[config.mk]
export PLATFORM = ihp-sg13g2
export DESIGN_NAME = bidir_bus_ctrl
export DESIGN_NICKNAME = d
export VERILOG_FILES = /design/src/rtl/bidir_bus_pkg.sv /design/src/rtl/bus_turn_timer.sv /design/src/rtl/bidir_bus_ctrl.sv
export SDC_FILE = /design/constraint.sdc
export NUM_CORES = 1
export LEC_CHECK = 0
export BUFFER_PORTS_ARGS = -buffer_cell sg13g2_buf_4
export CORE_AREA = 18 18 89 161
export CTS_CLUSTER_DIAMETER = 200
export DETAILED_ROUTE_END_ITERATION = 12
export DIE_AREA = 0 0 107 179
export GPL_TIMING_DRIVEN = 0
export MAX_ROUTING_LAYER = Metal4
export PLACE_DENSITY = 0.53
export SYNTH_ARGS = -nofsm -noshare
export SYNTH_HDL_FRONTEND = slang
export SYNTH_SLANG_ARGS = --single-unit
export TNS_END_PERCENT = 1
[constraint.sdc]
create_clock -name clk -period 1.2 [get_ports clk]
set_input_delay 0.12 -clock clk [delete_from_list [all_inputs] [get_ports clk]]
set_output_delay 0.12 -clock clk [all_outputs]
set_load 0.005 [all_outputs]
[src/rtl/bidir_bus_pkg.sv]
// Shared types and default parameters for the bidirectional pin-bus sequencer.
// The optional beat timeout is enabled with `define BIDIR_BUS_TIMEOUT_EN.
package bidir_bus_pkg;

  localparam int unsigned DEF_WIDTH   = 4;
  localparam int unsigned DEF_TURN    = 1;
  localparam int unsigned DEF_TIMEOUT = 15;

  typedef enum logic [2:0] {
    ST_TURN_BACK = 3'd0,
    ST_IDLE      = 3'd1,
    ST_WR_LO     = 3'd2,
    ST_WR_HI     = 3'd3,
    ST_TURN_RD   = 3'd4,
    ST_RD_LO     = 3'd5,
    ST_RD_HI     = 3'd6,
    ST_DONE      = 3'd7
  } state_e;

  // States in which a nibble beat is strobed to the slave.
  function automatic logic is_beat(input state_e s);
    return (s == ST_WR_LO) || (s == ST_WR_HI) || (s == ST_RD_LO) || (s == ST_RD_HI);
  endfunction

  // States in which the master owns the pins.
  function automatic logic master_drives(input state_e s);
    return (s == ST_IDLE) || (s == ST_WR_LO) || (s == ST_WR_HI) || (s == ST_DONE);
  endfunction

endpackage

[src/rtl/bus_turn_timer.sv]
// Loadable down-counter with a zero flag; times turnaround gaps and beat stalls.
// Ports:
//   clk, rst    - clock, synchronous active-high reset (reloads RST_VAL)
//   load        - load load_val this cycle (priority over counting)
//   load_val    - value to load
//   done        - counter has reached zero
module bus_turn_timer #(
  parameter int unsigned          CNT_W   = 4,
  parameter logic [CNT_W-1:0]     RST_VAL = '0
) (
  input  logic             clk,
  input  logic             rst,
  input  logic             load,
  input  logic [CNT_W-1:0] load_val,
  output logic             done
);

  logic [CNT_W-1:0] cnt_q, cnt_d;

  // Saturating decrement; a load restarts the interval.
  always_comb begin
    cnt_d = cnt_q;
    if (load) begin
      cnt_d = load_val;
    end else if (cnt_q != '0) begin
      cnt_d = cnt_q - CNT_W'(1);
    end
  end

  always_ff @(posedge clk) begin
    if (rst) cnt_q <= RST_VAL;
    else     cnt_q <= cnt_d;
  end

  assign done = (cnt_q == '0);

endmodule

[src/rtl/bidir_bus_ctrl.sv]
// Master-side sequencer for a half-duplex nibble-wide tristate bus. Each byte
// command moves as two nibble beats; turnaround gaps with the pins released
// guarantee master and slave never drive together.
// Optional feature: `define BIDIR_BUS_TIMEOUT_EN aborts beats lacking bus_ack.
// Ports:
//   clk, rst                       - clock, synchronous active-high reset
//   cmd_valid/cmd_ready            - command handshake
//   cmd_write, cmd_wdata           - direction and write byte
//   rsp_valid, rsp_rdata, rsp_err  - one-cycle completion with read byte / timeout flag
//   bus_stb, bus_rw, bus_ack       - beat strobe, direction, slave acknowledge
//   io_out, io_oe, io_in           - pad drive value, pad enable, pad readback
module bidir_bus_ctrl
  import bidir_bus_pkg::*;
#(
  parameter int unsigned WIDTH   = DEF_WIDTH,
  parameter int unsigned TURN    = DEF_TURN,
  parameter int unsigned TIMEOUT = DEF_TIMEOUT
) (
  input  logic               clk,
  input  logic               rst,
  input  logic               cmd_valid,
  output logic               cmd_ready,
  input  logic               cmd_write,
  input  logic [2*WIDTH-1:0] cmd_wdata,
  output logic               rsp_valid,
  output logic [2*WIDTH-1:0] rsp_rdata,
  output logic               rsp_err,
  output logic               bus_stb,
  output logic               bus_rw,
  input  logic               bus_ack,
  output logic [WIDTH-1:0]   io_out,
  output logic               io_oe,
  input  logic [WIDTH-1:0]   io_in
);

  localparam int unsigned DW      = 2 * WIDTH;
  localparam int unsigned CNT_MAX = (TIMEOUT > TURN) ? TIMEOUT : TURN;
  localparam int unsigned CNT_W   = (CNT_MAX < 2) ? 1 : $clog2(CNT_MAX);
  localparam logic [CNT_W-1:0] TURN_LD = CNT_W'(TURN - 1);
`ifdef BIDIR_BUS_TIMEOUT_EN
  localparam logic [CNT_W-1:0] TIMEOUT_LD = CNT_W'(TIMEOUT - 1);
`endif

  state_e state_q, state_d;
  logic   rd_back_q, rd_back_d;   // TURN_BACK exits to DONE rather than IDLE
  logic   err_q, err_d;
  logic [DW-1:0] wdata_q, wdata_d;
  logic [DW-1:0] rdata_q, rdata_d;
  logic   abort;

  logic             tmr_load;
  logic [CNT_W-1:0] tmr_val;
  logic             tmr_done;

  logic               cmd_ready_d, rsp_valid_d, rsp_err_d, bus_stb_d, bus_rw_d, io_oe_d;
  logic [DW-1:0]      rsp_rdata_d;
  logic [WIDTH-1:0]   io_out_d;
  logic               cmd_ready_q, rsp_valid_q, rsp_err_q, bus_stb_q, bus_rw_q, io_oe_q;
  logic [DW-1:0]      rsp_rdata_q;
  logic [WIDTH-1:0]   io_out_q;

  // Reset value TURN-1 so the post-reset TURN_BACK lasts exactly TURN cycles.
  bus_turn_timer #(
    .CNT_W   (CNT_W),
    .RST_VAL (TURN_LD)
  ) u_timer (
    .clk      (clk),
    .rst      (rst),
    .load     (tmr_load),
    .load_val (tmr_val),
    .done     (tmr_done)
  );

  // Next-state and command bookkeeping.
  always_comb begin
    state_d   = state_q;
    rd_back_d = rd_back_q;
    err_d     = err_q;
    wdata_d   = wdata_q;
    rdata_d   = rdata_q;
    abort     = 1'b0;
`ifdef BIDIR_BUS_TIMEOUT_EN
    abort     = !bus_ack && tmr_done;
`endif
    case (state_q)
      ST_TURN_BACK: if (tmr_done) state_d = rd_back_q ? ST_DONE : ST_IDLE;
      ST_IDLE: begin
        if (cmd_valid) begin
          wdata_d   = cmd_wdata;
          rdata_d   = '0;
          err_d     = 1'b0;
          rd_back_d = 1'b0;
          state_d   = cmd_write ? ST_WR_LO : ST_TURN_RD;
        end
      end
      ST_WR_LO: begin
        if (bus_ack)    state_d = ST_WR_HI;
        else if (abort) begin err_d = 1'b1; state_d = ST_DONE; end
      end
      ST_WR_HI: begin
        if (bus_ack)    state_d = ST_DONE;
        else if (abort) begin err_d = 1'b1; state_d = ST_DONE; end
      end
      ST_TURN_RD: if (tmr_done) state_d = ST_RD_LO;
      ST_RD_LO: begin
        if (bus_ack) begin
          rdata_d[WIDTH-1:0] = io_in;
          state_d            = ST_RD_HI;
        end else if (abort) begin
          err_d = 1'b1; rd_back_d = 1'b1; state_d = ST_TURN_BACK;
        end
      end
      ST_RD_HI: begin
        if (bus_ack) begin
          rdata_d[DW-1:WIDTH] = io_in;
          rd_back_d           = 1'b1;
          state_d             = ST_TURN_BACK;
        end else if (abort) begin
          err_d = 1'b1; rd_back_d = 1'b1; state_d = ST_TURN_BACK;
        end
      end
      ST_DONE: state_d = ST_IDLE;
      default: state_d = ST_TURN_BACK;
    endcase
  end

  // Timer restarts on every state change: turnaround length or beat stall budget.
  always_comb begin
    tmr_load = (state_d != state_q);
    tmr_val  = TURN_LD;
`ifdef BIDIR_BUS_TIMEOUT_EN
    if (is_beat(state_d)) tmr_val = TIMEOUT_LD;
`endif
  end

  // Outputs decoded from the upcoming state so they register alongside it.
  always_comb begin
    cmd_ready_d = (state_d == ST_IDLE);
    rsp_valid_d = (state_d == ST_DONE);
    rsp_err_d   = (state_d == ST_DONE) && err_d;
    rsp_rdata_d = ((state_d == ST_DONE) && !err_d) ? rdata_d : '0;
    bus_stb_d   = is_beat(state_d);
    bus_rw_d    = master_drives(state_d);
    io_oe_d     = master_drives(state_d);
    io_out_d    = '0;
    if (state_d == ST_WR_LO) io_out_d = wdata_d[WIDTH-1:0];
    if (state_d == ST_WR_HI) io_out_d = wdata_d[DW-1:WIDTH];
  end

  always_ff @(posedge clk) begin
    if (rst) begin
      state_q     <= ST_TURN_BACK;
      rd_back_q   <= 1'b0;
      err_q       <= 1'b0;
      wdata_q     <= '0;
      rdata_q     <= '0;
      cmd_ready_q <= 1'b0;
      rsp_valid_q <= 1'b0;
      rsp_err_q   <= 1'b0;
      rsp_rdata_q <= '0;
      bus_stb_q   <= 1'b0;
      bus_rw_q    <= 1'b0;
      io_oe_q     <= 1'b0;
      io_out_q    <= '0;
    end else begin
      state_q     <= state_d;
      rd_back_q   <= rd_back_d;
      err_q       <= err_d;
      wdata_q     <= wdata_d;
      rdata_q     <= rdata_d;
      cmd_ready_q <= cmd_ready_d;
      rsp_valid_q <= rsp_valid_d;
      rsp_err_q   <= rsp_err_d;
      rsp_rdata_q <= rsp_rdata_d;
      bus_stb_q   <= bus_stb_d;
      bus_rw_q    <= bus_rw_d;
      io_oe_q     <= io_oe_d;
      io_out_q    <= io_out_d;
    end
  end

  assign cmd_ready = cmd_ready_q;
  assign rsp_valid = rsp_valid_q;
  assign rsp_rdata = rsp_rdata_q;
`ifdef BIDIR_BUS_TIMEOUT_EN
  assign rsp_err   = rsp_err_q;
`else
  assign rsp_err   = 1'b0;
`endif
  assign bus_stb   = bus_stb_q;
  assign bus_rw    = bus_rw_q;
  assign io_oe     = io_oe_q;
  assign io_out    = io_out_q;

endmodule

* Yosys cells after proc, flatten, opt, wreduce, memory -nomap -nowiden
Cells that the tools add are included.
Storage, ports and cells: register bits after elaboration 41, bits of input ports 17
Operators by class: multiplexer cells 24, $add $sub $neg 1, reduce and logical (&&, ||, !) cells 15, equal/unequal tests 16, bitwise logic cells 1
Operators with widths (number):
- 3-bit two-way mux | 9
- 8-bit two-way mux | 3
- 3-bit one-hot mux with 8 select lines | 1
- 3-bit equality test, second input constant | 7
- 4-bit two-way mux | 4
- 4-bit one-hot mux with 2 select lines | 2
- 3-bit by 2-bit equality test with 1-bit output, second input constant | 4
- 3-bit by 1-bit equality test with 1-bit output, second input constant | 2
- 1-bit logical OR | 6
- 4-bit zero test | 1
- 1-bit two-way mux | 4
- 2-bit != test, second input constant | 2
- 4-bit nonzero test | 1
- 2-bit OR reduction | 2
- 4-bit by 1-bit subtractor with 4-bit output, second input constant | 1
- 3-bit zero test | 1
- 3-bit != test | 1
- 3-bit AND reduction | 1
- 1-bit one-hot mux with 2 select lines | 1
- 2-bit nonzero test | 1
- 1-bit logical AND | 1
- 1-bit zero test | 1
- 1-bit NOT | 1

* Logic depth before layout (Yosys ltp)
Gate-level depths: netlist of the first run.
word-level depth 7, depth in mapped cells 7, mapped depth without buffers 5

* By module
Synthesis of the first run repeated with hierarchy kept, for this count alone.
Unflattened totals: cells, all modules 208, area, all modules 3582.9 um2
By module, submodules not included:
- bidir_bus_ctrl | area an instance 3169.2 um2, times used 1, sequential area each 1812.6 um2, cells an instance 183
- bus_turn_timer | area an instance 413.6 um2, times used 1, sequential area each 196.0 um2, cells an instance 25

* Worst setup path before layout of the first run
No wires, ideal clock.
kind register to register, from reg u_timer.cnt_q[0], to reg rsp_rdata_q[4], in the netlist rsp_rdata[4], buffers on the path 0, period minus slack after synthesis 1.212 ns, setup time 0.124 ns, data required time 1.076 ns, path slack -0.012 ns, stages on the path, launching flop included 5, arrival 1.088 ns, path through dfrbpq_1 > nor4_2 > nand4_1 > a221oi_1 > nor2b_1
Between the ends: cells in the longest elaborated chain, start to end 7
Ends and longest elaborated chain:
- from (decl) | RTL line bus_turn_timer.sv:18 | logic [CNT_W-1:0] cnt_q, cnt_d;
- from (signal assigned) | RTL line bus_turn_timer.sv:32 | else cnt_q <= cnt_d;
- 4-bit zero test * | RTL line bus_turn_timer.sv:35 | assign done = (cnt_q == '0);
- 3-bit two-way mux, on equally long branches | RTL line bidir_bus_ctrl.sv:104, bidir_bus_ctrl.sv:86
- 3-bit one-hot mux with 8 select lines * | RTL line bidir_bus_ctrl.sv:85 | case (state_q)
- 3-bit equality test * | RTL line bidir_bus_ctrl.sv:141 | rsp_rdata_d = ((state_d == ST_DONE) && !err_d) ? rdata_d : '0;
- 1-bit logical AND * | RTL line bidir_bus_ctrl.sv:141
- 1-bit NOT (no line) *
- 2-bit OR reduction (no line) *
- to (signal assigned) | RTL line bidir_bus_ctrl.sv:174 | rsp_rdata_q <= rsp_rdata_d;
- to (decl) | RTL line bidir_bus_ctrl.sv:59 | logic [DW-1:0] rsp_rdata_q;
Every way passes the cells marked *; elsewhere a longest branch is shown, timed or not. A chain may end at the register's enable or synchronous reset.

* Worst setup path after layout of the first run
from reg state_q[0], to reg u_timer.cnt_q[1]
Between the ends: cells in the longest elaborated chain, start to end 4
Ends and longest elaborated chain:
- from (decl) | RTL line bidir_bus_ctrl.sv:44 | state_e state_q, state_d;
- from (signal assigned) | RTL line bidir_bus_ctrl.sv:166 | state_q <= state_d;
- 3-bit equality test (tied with other cells) | RTL line bidir_bus_ctrl.sv:85
- 3-bit one-hot mux with 8 select lines | RTL line bidir_bus_ctrl.sv:85
- 3-bit != test * | RTL line bidir_bus_ctrl.sv:129 | tmr_load = (state_d != state_q);
- 2-bit OR reduction (no line) *
Marks and branches as above.

==> qor.yml, run 1 <==
drtAntennaViolNets: 0
routed-wl-metal3_um: 2220
report.power.total_uw: 3270
critPathMostFrequentCell: "sg13g2_buf_4"
wl_metal4_um: 317
cp.required_ps: 1250
finalNetCount: 310
fp.dieArea_um2: 19200
status: "complete, but fails checks"
critical_path.cell_chain: "buf_4 > buf_8 > or2_1 > nand3_1 > and4_2 > nand4_1 > buf_4 > nor3_2"
clock_path_buffers: 2
path_buf_inv: 3
leakagePower_uw: 0.337
fill_cells: 618
clkSinkCount: 41
finalWirelength_um: 6890
tritoncts_clock_tree: "done"
core_region_area_um2: 9870
synth.lib_cells_used.distinct: 28
cts_made_buffers: 9
drt-metal2-wl_um: 4350
dieHeight_um: 179
setup_viol_count_final: 4
area_share_of_the_largest_cell_type_after_synthesis: 0.600
type_of_element_launching_the_critical_path: "flop"
crit_path_kind: "flop to flop"
worst_slew_margin_rel: 0.893
r2r_setup_slk_ps: -30
setup_ws_ps: -25.8
hold_viol_final: 0
power_density_nw_per_um2: 678
grt_first_pass_wirelength_um: 10600
critical_path.reg2reg.endpoint: "u_timer.cnt_q[1]"
cap_violations: 0
pins_over_their_fanout_limit: 0
fp-row-count: 37
largest_net_degree_at_the_start_of_global_routing: 9
synth.yosys.seq_area_share: 0.600
cts_root_buffer: "sg13g2_buf_8"
setup_total_negative_slack_ps: -41.1
max_freq_mhz: 816
drc_errors: 0
finalCritPeriodShare: 1.02
finalCoreUtilization: 0.489
grt_setup_unrepaired: "true"
peakVddDrop_uv: 4520
overall_via_count_from_detail_route: 1577
finalWeightedCongestion: 0.567
worst_path_largest_cell_delay_ps: 190
critPathTopFamily: "simple AND/OR/NAND/NOR gates"
track_usage: 0.0735
fraction_of_layout_cells_with_a_size_suffix_above_1: 0.312
violations_in_the_final_reports: "setup timing"
slew_at_the_pin_closest_to_its_max_slew_limit_ps: 267
synth.top_cells.by_area: "sg13g2_dfrbpq_1, sg13g2_o21ai_1, sg13g2_a21oi_1, sg13g2_a22oi_1, sg13g2_nor2_1"
yosys_register_bits: 41
dr.pass1.iters: 4
min_delay_worst_endpoint: "wdata_q[6]"
clock_tree_skew_after_final_layout_ps: 3.91
h-tree-depth: 3
timing.final.crit_period_ps: 1230
hold_path_startpoint: "cmd_wdata[6]"
placement.io_buffers: 33
worst_r2r_path_depth: 8
slew_viol_final: 0
post_drt_wl_per_cell_um: 23.1
via_per_inst: 5.29
yosys.area.top_type: "sg13g2_dfrbpq_1"
worstPathArrival_ps: 1270
min_path_cells: 3
num_io_pins: 35
clkSlewWorstSetupHoldPaths_ps: 30
taps: 0
cp-end-kind: "flop"
synthesis.area_um2: 3350
areaGrowthSynthToFinish_pct: 44.1
dpl.hpwl_um: 5130
antenna_found_initial: 0
startpoint: "state_q[0]"
insertedDiodeCount: 0
floorplan.die.width_um: 107
synthCells: 181
hold_class: "input port to flop"
grt.overflow.total: 0
number_of_global_route_vias_before_repair: 1634
timing.critical_path.slowest_stage_cell: "sg13g2_dfrbpq_2"
path_max_fanout: 8
worstSkewPairLatency_ps: 170
start_util: 0.339
syn-mean-instance-area_um2: 18.5
first_iter_violations: 115
yosys_warnings: 1
worst_r2r_startpoint: "state_q[0]"
## sequential cells by signal, summed over array words and instances, names as in the netlist
signal	cells
wdata_q	8
io_oe	1
rsp_valid	1
io_out	4
u_timer.cnt_q	4
rd_back_q	1
state_q	3
bus_stb	1
err_q	1
rsp_rdata	8
rdata_q	8
cmd_ready	1
## layer usage
layer / vias up / track usage / share of wire
Metal5: - / - / 0
Metal3: 42 / 0.0617 / 0.32
Metal2: 678 / 0.154 / 0.63
Metal1: 857 / - / -
Metal4: 0 / 0.00821 / 0.046
## layout by cell type, fill, tap and decap left out, types with 6 or more instances in the layout
cell type        count
sg13g2_nand3b_1      6
sg13g2_buf_8        14
sg13g2_buf_4        38
sg13g2_tiehi        41
sg13g2_o21ai_1      14
sg13g2_nor2_1        9
sg13g2_dfrbpq_2      6
sg13g2_nand3_1      10
sg13g2_buf_2         8
sg13g2_a22oi_1      10
sg13g2_inv_1        11
sg13g2_buf_1        20
sg13g2_nor2b_2       7
sg13g2_dfrbpq_1     35
sg13g2_nand2b_1      6
sg13g2_and2_1        6
sg13g2_a21oi_1       8
## synth_stat cells
| cell | number |
|---|---|
| sg13g2_buf_1 | 7 |
| sg13g2_a221oi_1 | 1 |
| sg13g2_nand2_1 | 6 |
| sg13g2_a21o_1 | 4 |
| sg13g2_or2_1 | 3 |
| sg13g2_or4_1 | 1 |
| sg13g2_xor2_1 | 1 |
| sg13g2_and3_1 | 1 |
| sg13g2_buf_2 | 2 |
| sg13g2_and2_1 | 6 |
| sg13g2_tielo | 1 |
| sg13g2_inv_1 | 6 |
| sg13g2_and4_2 | 1 |
| sg13g2_dfrbpq_1 | 41 |
| sg13g2_nand3_1 | 10 |
| sg13g2_nor3_1 | 7 |
| sg13g2_nand3b_1 | 6 |
| sg13g2_buf_4 | 1 |
| sg13g2_o21ai_1 | 14 |
| sg13g2_a21oi_1 | 13 |
| sg13g2_nor4_2 | 1 |
| sg13g2_nor2_1 | 14 |
| sg13g2_nor2b_1 | 10 |
| sg13g2_tiehi | 1 |
| sg13g2_a22oi_1 | 10 |
| sg13g2_nand4_1 | 3 |
| sg13g2_mux2_1 | 4 |
| sg13g2_nand2b_1 | 6 |
## power breakdown
group          internal [µW]  switching, µW
clock network            568            376
registers               1910           12.4
logic                    201            196
total                   2680            585
## logic make-up after synthesis
family | after synthesis | share of synthesized area
simple gates | 75 | 0.209
xor+xnor | 1 | 0.00434
other cells | 2 | 0.00434
mux | 4 | 0.0217
buf+inv | 16 | 0.0347
flops | 41 | 0.600
compound gates | 42 | 0.125
## repair_timing
action,4_1_cts,5_1_grt
endpoints found under the hold margin,0,0
setup buffers,13,7
endpoints found under the setup margin,32,24
resized for setup,33,24
pin swaps,10,8
hold buffers,0,0
## worst min-delay path, delay by kind of cell
family                 cells  cell delay (ps)
AOI/OAI and AO/OA          1               60
buffers and inverters      1               60
and+or+nand+nor            1               40
## area by class of cell
| class | count | area (µm²) | area share |
|---|---|---|---|
| sequential | 41 | 2020 | 0.419 |
| clock buffer | 9 | 212 | 0.0440 |
| timing repair buffer | 61 | 795 | 0.165 |
| multi-input combinational | 122 | 1310 | 0.272 |
| tie | 42 | 305 | 0.0632 |
| clock inverter | 7 | 38.1 | 0.00790 |
| inverter | 6 | 47.2 | 0.00979 |
| buffer | 10 | 92.5 | 0.0192 |
## how the worst max path moves through the flow
stage / end / slack (ps) / cells past startpoint
floorplan: rsp_rdata[4] / 2 / 4
CTS: u_timer.cnt_q[1] / -8 / 10
global route: rsp_rdata[7] / -90 / 7
global placement: rsp_rdata[7] / -510 / 4
detailed placement: rsp_rdata[7] / -510 / 6
finish: u_timer.cnt_q[1] / -30 / 8
## stage by stage
stage | instances | setup slack [ps] | hold WS [ps] | area [µm²]
2_1_floorplan | 221 | 1.70 | 244 | 3640
3_3_place_gp | 254 | -507 | 277 | 4120
3_5_place_dp | 263 | -510 | 277 | 4180
4_1_cts | 292 | -8.24 | 137 | 4680
5_1_grt | 298 | -86.6 | 130 | 4820
6_report | 298 | -25.8 | 141 | 4820
No activity file was read; power rests on OpenSTA's default activity.
==> run 2, diff against run 1 <==
--- a/config.mk
+++ b/config.mk
@@ -12,7 +12,7 @@
 export DIE_AREA = 0 0 107 179
 export GPL_TIMING_DRIVEN = 0
 export MAX_ROUTING_LAYER = Metal4
-export PLACE_DENSITY = 0.53
+export PLACE_DENSITY = 0.55
 export SYNTH_ARGS = -nofsm -noshare
 export SYNTH_HDL_FRONTEND = slang
 export SYNTH_SLANG_ARGS = --single-unit
==> qor.yml, run 2 (synthesis gave the netlist of run 1 again) <==
status: "complete, but fails checks"  # unchanged
violations_in_the_final_reports: "setup timing"  # unchanged
antenna_found_initial: 0  # unchanged
path_max_fanout: 8  # unchanged
grt.overflow.total: 0  # unchanged
taps: 0  # unchanged
worst_slew_margin_rel: 0.890  # was 0.893
num_io_pins: 35  # unchanged
mostFrequentLayoutCells: "sg13g2_tiehi, sg13g2_buf_4, sg13g2_dfrbpq_1, sg13g2_buf_1"  # unchanged
worst_r2r_startpoint: "u_timer.cnt_q[1]"  # was state_q[0]
type_of_element_launching_the_critical_path: "flop"  # unchanged
cp-end-kind: "flop"  # unchanged
clock_path_buffers: 2  # unchanged
finalCritPeriodShare: 1.02  # about the same
track_usage: 0.0761  # was 0.0735
routed-wl-metal3_um: 2370  # was 2220 µm
dieHeight_um: 179  # unchanged
fp.dieArea_um2: 19200  # unchanged
cts.hold.buffers_added: 0  # unchanged
grt_first_pass_wirelength_um: 11000  # was 10600 µm
peakVddDrop_uv: 5390  # was 4520 µV
layout.cells.most_common: "sg13g2_tiehi"  # unchanged
min_path_cells: 3  # unchanged
setup_ws_ps: -29.5  # was -25.8 ps
hold_viol_final: 0  # unchanged
fp-row-count: 37  # unchanged
cts_root_buffer: "sg13g2_buf_8"  # unchanged
overall_via_count_from_detail_route: 1699  # was 1577
largest_net_degree_at_the_start_of_global_routing: 9  # unchanged
start_util: 0.339  # unchanged
post_drt_wl_per_cell_um: 23.3  # was 23.1 µm
slew_viol_final: 0  # unchanged
areaGrowthSynthToFinish_pct: 45.1  # was 44.1%
crit_path_kind: "flop to flop"  # unchanged
pins_over_their_fanout_limit: 0  # unchanged
clkSlewWorstSetupHoldPaths_ps: 30  # about the same
drt-metal2-wl_um: 4430  # was 4350 µm
hold_class: "input port to flop"  # unchanged
first_iter_violations: 121  # was 115
wl_metal4_um: 380  # was 317 µm
grt_setup_unrepaired: "true"  # unchanged
detailed_place.area_um2: 4180  # unchanged
finalWirelength_um: 7190  # was 6890 µm
finalInstanceArea_um2: 4860  # was 4820 µm²
hold_path_startpoint: "cmd_wdata[0]"  # was cmd_wdata[6]
cts_made_buffers: 9  # unchanged
min_delay_worst_endpoint: "wdata_q[0]"  # was wdata_q[6]
final-instance-count-excl-fill: 309  # was 298
number_of_global_route_vias_before_repair: 1662  # was 1634
max_freq_mhz: 813  # was 816 MHz
insertedDiodeCount: 0  # unchanged
fraction_of_layout_cells_with_a_size_suffix_above_1: 0.275  # was 0.312
dr.pass1.iters: 4  # unchanged
tritoncts_clock_tree: "done"  # unchanged
slew_at_the_pin_closest_to_its_max_slew_limit_ps: 277  # was 267 ps
setup_viol_count_final: 16  # was 4
via_per_inst: 5.50  # was 5.29
cp.required_ps: 1250  # about the same
h-tree-depth: 3  # unchanged
clock_tree_skew_after_final_layout_ps: 2.66  # was 3.91 ps
worst_r2r_path_depth: 5  # was 8
core_region_area_um2: 9870  # unchanged
clkSinkCount: 41  # unchanged
worstSkewPairLatency_ps: 170  # about the same
finalWeightedCongestion: 0.562  # was 0.567
dpl.hpwl_um: 5270  # was 5130 µm
worstPathArrival_ps: 1280  # was 1270 ps
floorplan.die.width_um: 107  # unchanged
place.detailed.instances: 263  # unchanged
drc_errors: 0  # unchanged
critical_path.reg2reg.endpoint: "rsp_rdata[2]"  # was u_timer.cnt_q[1]
cap_violations: 0  # unchanged
timing.final.crit_period_ps: 1230  # about the same
drtAntennaViolNets: 0  # unchanged
finalNetCount: 321  # was 310
power_density_nw_per_um2: 671  # was 678 nW/µm²
placement.io_buffers: 33  # unchanged
leakagePower_uw: 0.335  # was 0.337 µW
r2r_setup_slk_ps: -30  # about the same
run 2: changes by cell type in the layout (fill, tap and decap cells not counted):
cell            delta
sg13g2_a21oi_1     +4
sg13g2_a21oi_2     -4
sg13g2_buf_1      +13
sg13g2_buf_2       -1
sg13g2_buf_4       -1
sg13g2_inv_4       +1
sg13g2_inv_8       -1
sg13g2_nor2_1      +2
sg13g2_nor2_2      -2
run 2: worst max path at each step:
stage                         to  slack, ps  cells past startpoint             start
finish              rsp_rdata[2]        -30                      5  u_timer.cnt_q[1]
CTS                 rsp_rdata[2]        -30                      5  u_timer.cnt_q[2]
floorplan           rsp_rdata[4]          2                      4  u_timer.cnt_q[0]
global route        rsp_rdata[1]       -130                      7        state_q[2]
global placement    rsp_rdata[1]       -490                      4  u_timer.cnt_q[0]
detailed placement  rsp_rdata[1]       -590                      7        state_q[0]
run 2: layout make-up:
cell class,count,area (µm²)
clock buffer,9,212
inverter,6,39.9
fill,609,5010
sequential,41,2020
buffer,10,102
tie,42,305
multi-input combinational,122,1280
clock inverter,7,38.1
timing repair buffer,72,856
run 2: worst max-delay path: stages (launching register included):
cell	delay (ps)
sg13g2_dfrbpq_2	200
sg13g2_nor4_2	170
sg13g2_nand4_1	260
sg13g2_a221oi_1	210
sg13g2_buf_4	160
sg13g2_nor2b_2	110
run 2: what timing repair did:
action / in CTS / in global routing
setup buffers: 24 / 8
pin swaps: 5 / 10
endpoints found under the hold margin: 0 / 0
gates resized for setup: 39 / 9
endpoints found under the setup margin: 40 / 24
cloned: 0 / 0
run 2: power breakdown:
part,switching (µW),internal [µW],total (µW)
sequential,14.0,1910,1930
clock,372,568,941
combinational,194,196,390
run 2: stage by stage:
| step | hold slack, ps | setup TNS (ps) | util | power [µW] | worst slack (ps) |
|---|---|---|---|---|---|
| after CTS | 133 | -206 | 0.483 | 3250 | -30.4 |
| after global routing | 136 | -2210 | 0.492 | 3370 | -128 |
| final | 142 | -310 | 0.492 | 3260 | -29.5 |
| after floorplan | 244 | 0 | - | 2110 | 1.70 |
| after detailed placement | 280 | -9410 | 0.424 | 2240 | -592 |
| after global placement | 277 | -5870 | 0.417 | 2230 | -489 |
run 2: routing by layer:
layer | vias up | track usage | part of all wire
Metal5 | - | - | 0
Metal4 | 0 | 0.00672 | 0.053
Metal3 | 59 | 0.0611 | 0.33
Metal2 | 763 | 0.164 | 0.62
Metal1 | 877 | - | -
==> run 3, diff against run 2 <==
--- a/config.mk
+++ b/config.mk
@@ -6,10 +6,11 @@
 export NUM_CORES = 1
 export LEC_CHECK = 0
 export BUFFER_PORTS_ARGS = -buffer_cell sg13g2_buf_4
-export CORE_AREA = 18 18 89 161
+export CORE_AREA = 20 20 91 163
+export CTS_BUF_LIST = sg13g2_buf_16
 export CTS_CLUSTER_DIAMETER = 200
 export DETAILED_ROUTE_END_ITERATION = 12
-export DIE_AREA = 0 0 107 179
+export DIE_AREA = 0 0 111 183
 export GPL_TIMING_DRIVEN = 0
 export MAX_ROUTING_LAYER = Metal4
 export PLACE_DENSITY = 0.55
==> qor.yml, run 3 (synthesis gave the netlist of run 1 again) <==
type_of_element_launching_the_critical_path: "flop"  # unchanged
cts_root_buffer: "sg13g2_buf_16"  # was sg13g2_buf_8
timing.final.crit_period_ps: 1240  # was 1230 ps
combPwrFrac: 0.095  # was 0.120
worst_r2r_path_depth: 5  # unchanged
leakagePower_uw: 0.334  # was 0.335 µW
dpl.hpwl_um: 5230  # was 5270 µm
final-instance-count-excl-fill: 298  # was 309
fraction_of_layout_cells_with_a_size_suffix_above_1: 0.282  # was 0.275
hold_class: "input port to flop"  # unchanged
critical_path.cell_chain: "nor4_2 > nand4_1 > a221oi_1 > buf_2 > nor2b_2"  # was nor4_2 > nand4_1 > a221oi_1 > buf_4 > nor2b_2
areaGrowthSynthToFinish_pct: 47.8  # was 45.1%
core_region_area_um2: 9870  # unchanged
power.switching_fraction: 0.165  # was 0.178
fill_cells: 607  # was 609
path_max_fanout: 5  # was 8
clkSinkCount: 41  # unchanged
slew_viol_final: 0  # unchanged
finalCritPeriodShare: 1.04  # was 1.02
number_of_global_route_vias_before_repair: 1545  # was 1662
grt_first_pass_wirelength_um: 10200  # was 11000 µm
slew_at_the_pin_closest_to_its_max_slew_limit_ps: 279  # was 277 ps
max_freq_mhz: 805  # was 813 MHz
hold_viol_final: 0  # unchanged
drtAntennaViolNets: 0  # unchanged
layout.cells.most_common: "sg13g2_tiehi"  # unchanged
status: "complete, but fails checks"  # unchanged
tritoncts_clock_tree: "done"  # unchanged
min_path_cells: 3  # unchanged
startpoint: "u_timer.cnt_q[3]"  # was u_timer.cnt_q[1]
finalNetCount: 310  # was 321
cts.hold.buffers_added: 0  # unchanged
placement.io_buffers: 33  # unchanged
finalWirelength_um: 6660  # was 7190 µm
first_iter_violations: 115  # was 121
violations_in_the_final_reports: "setup timing"  # unchanged
cp-end-kind: "flop"  # unchanged
insertedDiodeCount: 0  # unchanged
clock_path_buffers: 2  # unchanged
clock_tree_skew_after_final_layout_ps: 3.48  # was 2.66 ps
via_per_inst: 5.33  # was 5.50
clkSlewWorstSetupHoldPaths_ps: 20  # was 30 ps
post_drt_wl_per_cell_um: 22.3  # was 23.3 µm
pins_over_their_fanout_limit: 0  # unchanged
cell_internal_pwr_uw: 3200  # was 2680 µW
place.detailed.instances: 263  # unchanged
cap_violations: 0  # unchanged
crit_path_kind: "flop to flop"  # unchanged
timing.critical_path.slowest_stage_cell: "sg13g2_nand4_1"  # unchanged
floorplan.die.width_um: 111  # was 107 µm
dr.pass1.iters: 4  # unchanged
sequentialPowerShare: 0.503  # was 0.592
fp-row-count: 37  # unchanged
drt-metal2-wl_um: 4180  # was 4430 µm
worst_slew_margin_rel: 0.889  # was 0.890
setup_ws_ps: -42.2  # was -29.5 ps
h-tree-depth: 3  # unchanged
wl_metal4_um: 190  # was 380 µm
place_worst_setup_slack_ps: -558  # was -592 ps
peakVddDrop_uv: 7750  # was 5390 µV
drc_errors: 0  # unchanged
fp.dieArea_um2: 20300  # was 19200 µm²
r2r_setup_slk_ps: -40  # was -30 ps
power_frac_clock: 0.402  # was 0.289
worst_r2r_startpoint: "u_timer.cnt_q[3]"  # was u_timer.cnt_q[1]
worstSkewPairLatency_ps: 160  # was 170 ps
worstPathArrival_ps: 1280  # about the same
finalWeightedCongestion: 0.590  # was 0.562
ff_latch_area_um2: 2020  # about the same
largest_net_degree_at_the_start_of_global_routing: 9  # unchanged
taps: 0  # unchanged
cp.required_ps: 1240  # was 1250 ps
grt_setup_unrepaired: "true"  # unchanged
setup_viol_count_final: 13  # was 16
routed-wl-metal3_um: 2290  # was 2370 µm
finalHoldWorstSlack_ps: 158  # was 142 ps
cts_made_buffers: 9  # unchanged
worst_path_largest_cell_delay_ps: 250  # was 260 ps
switchingPower_uw: 633  # was 580 µW
track_usage: 0.0664  # was 0.0761
grt.overflow.total: 0  # unchanged
power_density_nw_per_um2: 776  # was 671 nW/µm²
start_util: 0.339  # unchanged
overall_via_count_from_detail_route: 1589  # was 1699
critical_path.reg2reg.endpoint: "rsp_rdata[4]"  # was rsp_rdata[2]
num_io_pins: 35  # unchanged
dieHeight_um: 183  # was 179 µm
multi_input_comb_area_um2: 1280  # about the same
setup.worst_path.end: "rsp_rdata[4]"  # was rsp_rdata[2]
antenna_found_initial: 0  # unchanged
mostFrequentLayoutCells: "sg13g2_tiehi, sg13g2_buf_4, sg13g2_dfrbpq_1, sg13g2_buf_1, sg13g2_o21ai_1"  # was sg13g2_tiehi, sg13g2_buf_4, sg13g2_dfrbpq_1, sg13g2_buf_1
==> run 3: per-layer routing <==
layer	vias up	share of wire	GRT usage
Metal1	858	-	-
Metal3	29	0.34	0.0551
Metal2	702	0.63	0.148
Metal5	-	0	-
Metal4	0	0.029	0
==> run 3: worst min path at each step <==
stage                             from    endpoint  slack [ps]
after global placement           err_q       err_q         280
after floorplan           cmd_wdata[4]  wdata_q[4]         240
after global routing      cmd_wdata[1]  wdata_q[1]         150
after detailed placement         err_q       err_q         280
final                     cmd_wdata[0]  wdata_q[0]         160
after CTS                 cmd_wdata[0]  wdata_q[0]         140
==> run 3: final cells by class <==
| cell class | count | area share |
|---|---|---|
| Sequential cell | 41 | 0.408 |
| Multi-Input combinational cell | 122 | 0.259 |
| Timing Repair Buffer | 61 | 0.154 |
| Clock buffer | 9 | 0.0826 |
| Tie cell | 42 | 0.0617 |
| Buffer | 10 | 0.0187 |
| Inverter | 6 | 0.00807 |
| Clock inverter | 7 | 0.00771 |
==> run 3: power groups by stage <==
| stage | logic [µW] | clock network, µW | registers (µW) |
|---|---|---|---|
| 3_3_place_gp | 287 | 0 | 1940 |
| 3_5_place_dp | 301 | 0 | 1940 |
| 6_report | 366 | 1540 | 1930 |
| 2_1_floorplan | 175 | 0 | 1940 |
| 5_1_grt | 398 | 1630 | 1930 |
| 4_1_cts | 349 | 1570 | 1930 |
==> run 3: repair_timing <==
item,in CTS,in global routing
setup buffers,11,9
pin swaps,8,8
setup endpoints to repair,38,26
gates resized for setup,27,16
==> run 3: worst max-delay path, delay by kind of cell, from the launching register on <==
family	cells	cell delay, ps
buf+inv	1	150
compound gates	1	250
simple gates	3	540
flops	1	190
==> run 3: stage by stage <==
| step | cell area (µm²) | utilization | total power, µW | TNS (ps) |
|---|---|---|---|---|
| finish | 4940 | 0.501 | 3840 | -389 |
| global route | 4940 | 0.501 | 3960 | -1450 |
| CTS | 4820 | 0.489 | 3850 | -374 |
| detailed placement | 4180 | 0.424 | 2240 | -8850 |
| floorplan | 3640 | - | 2110 | 0 |
| global placement | 4120 | 0.417 | 2230 | -5670 |
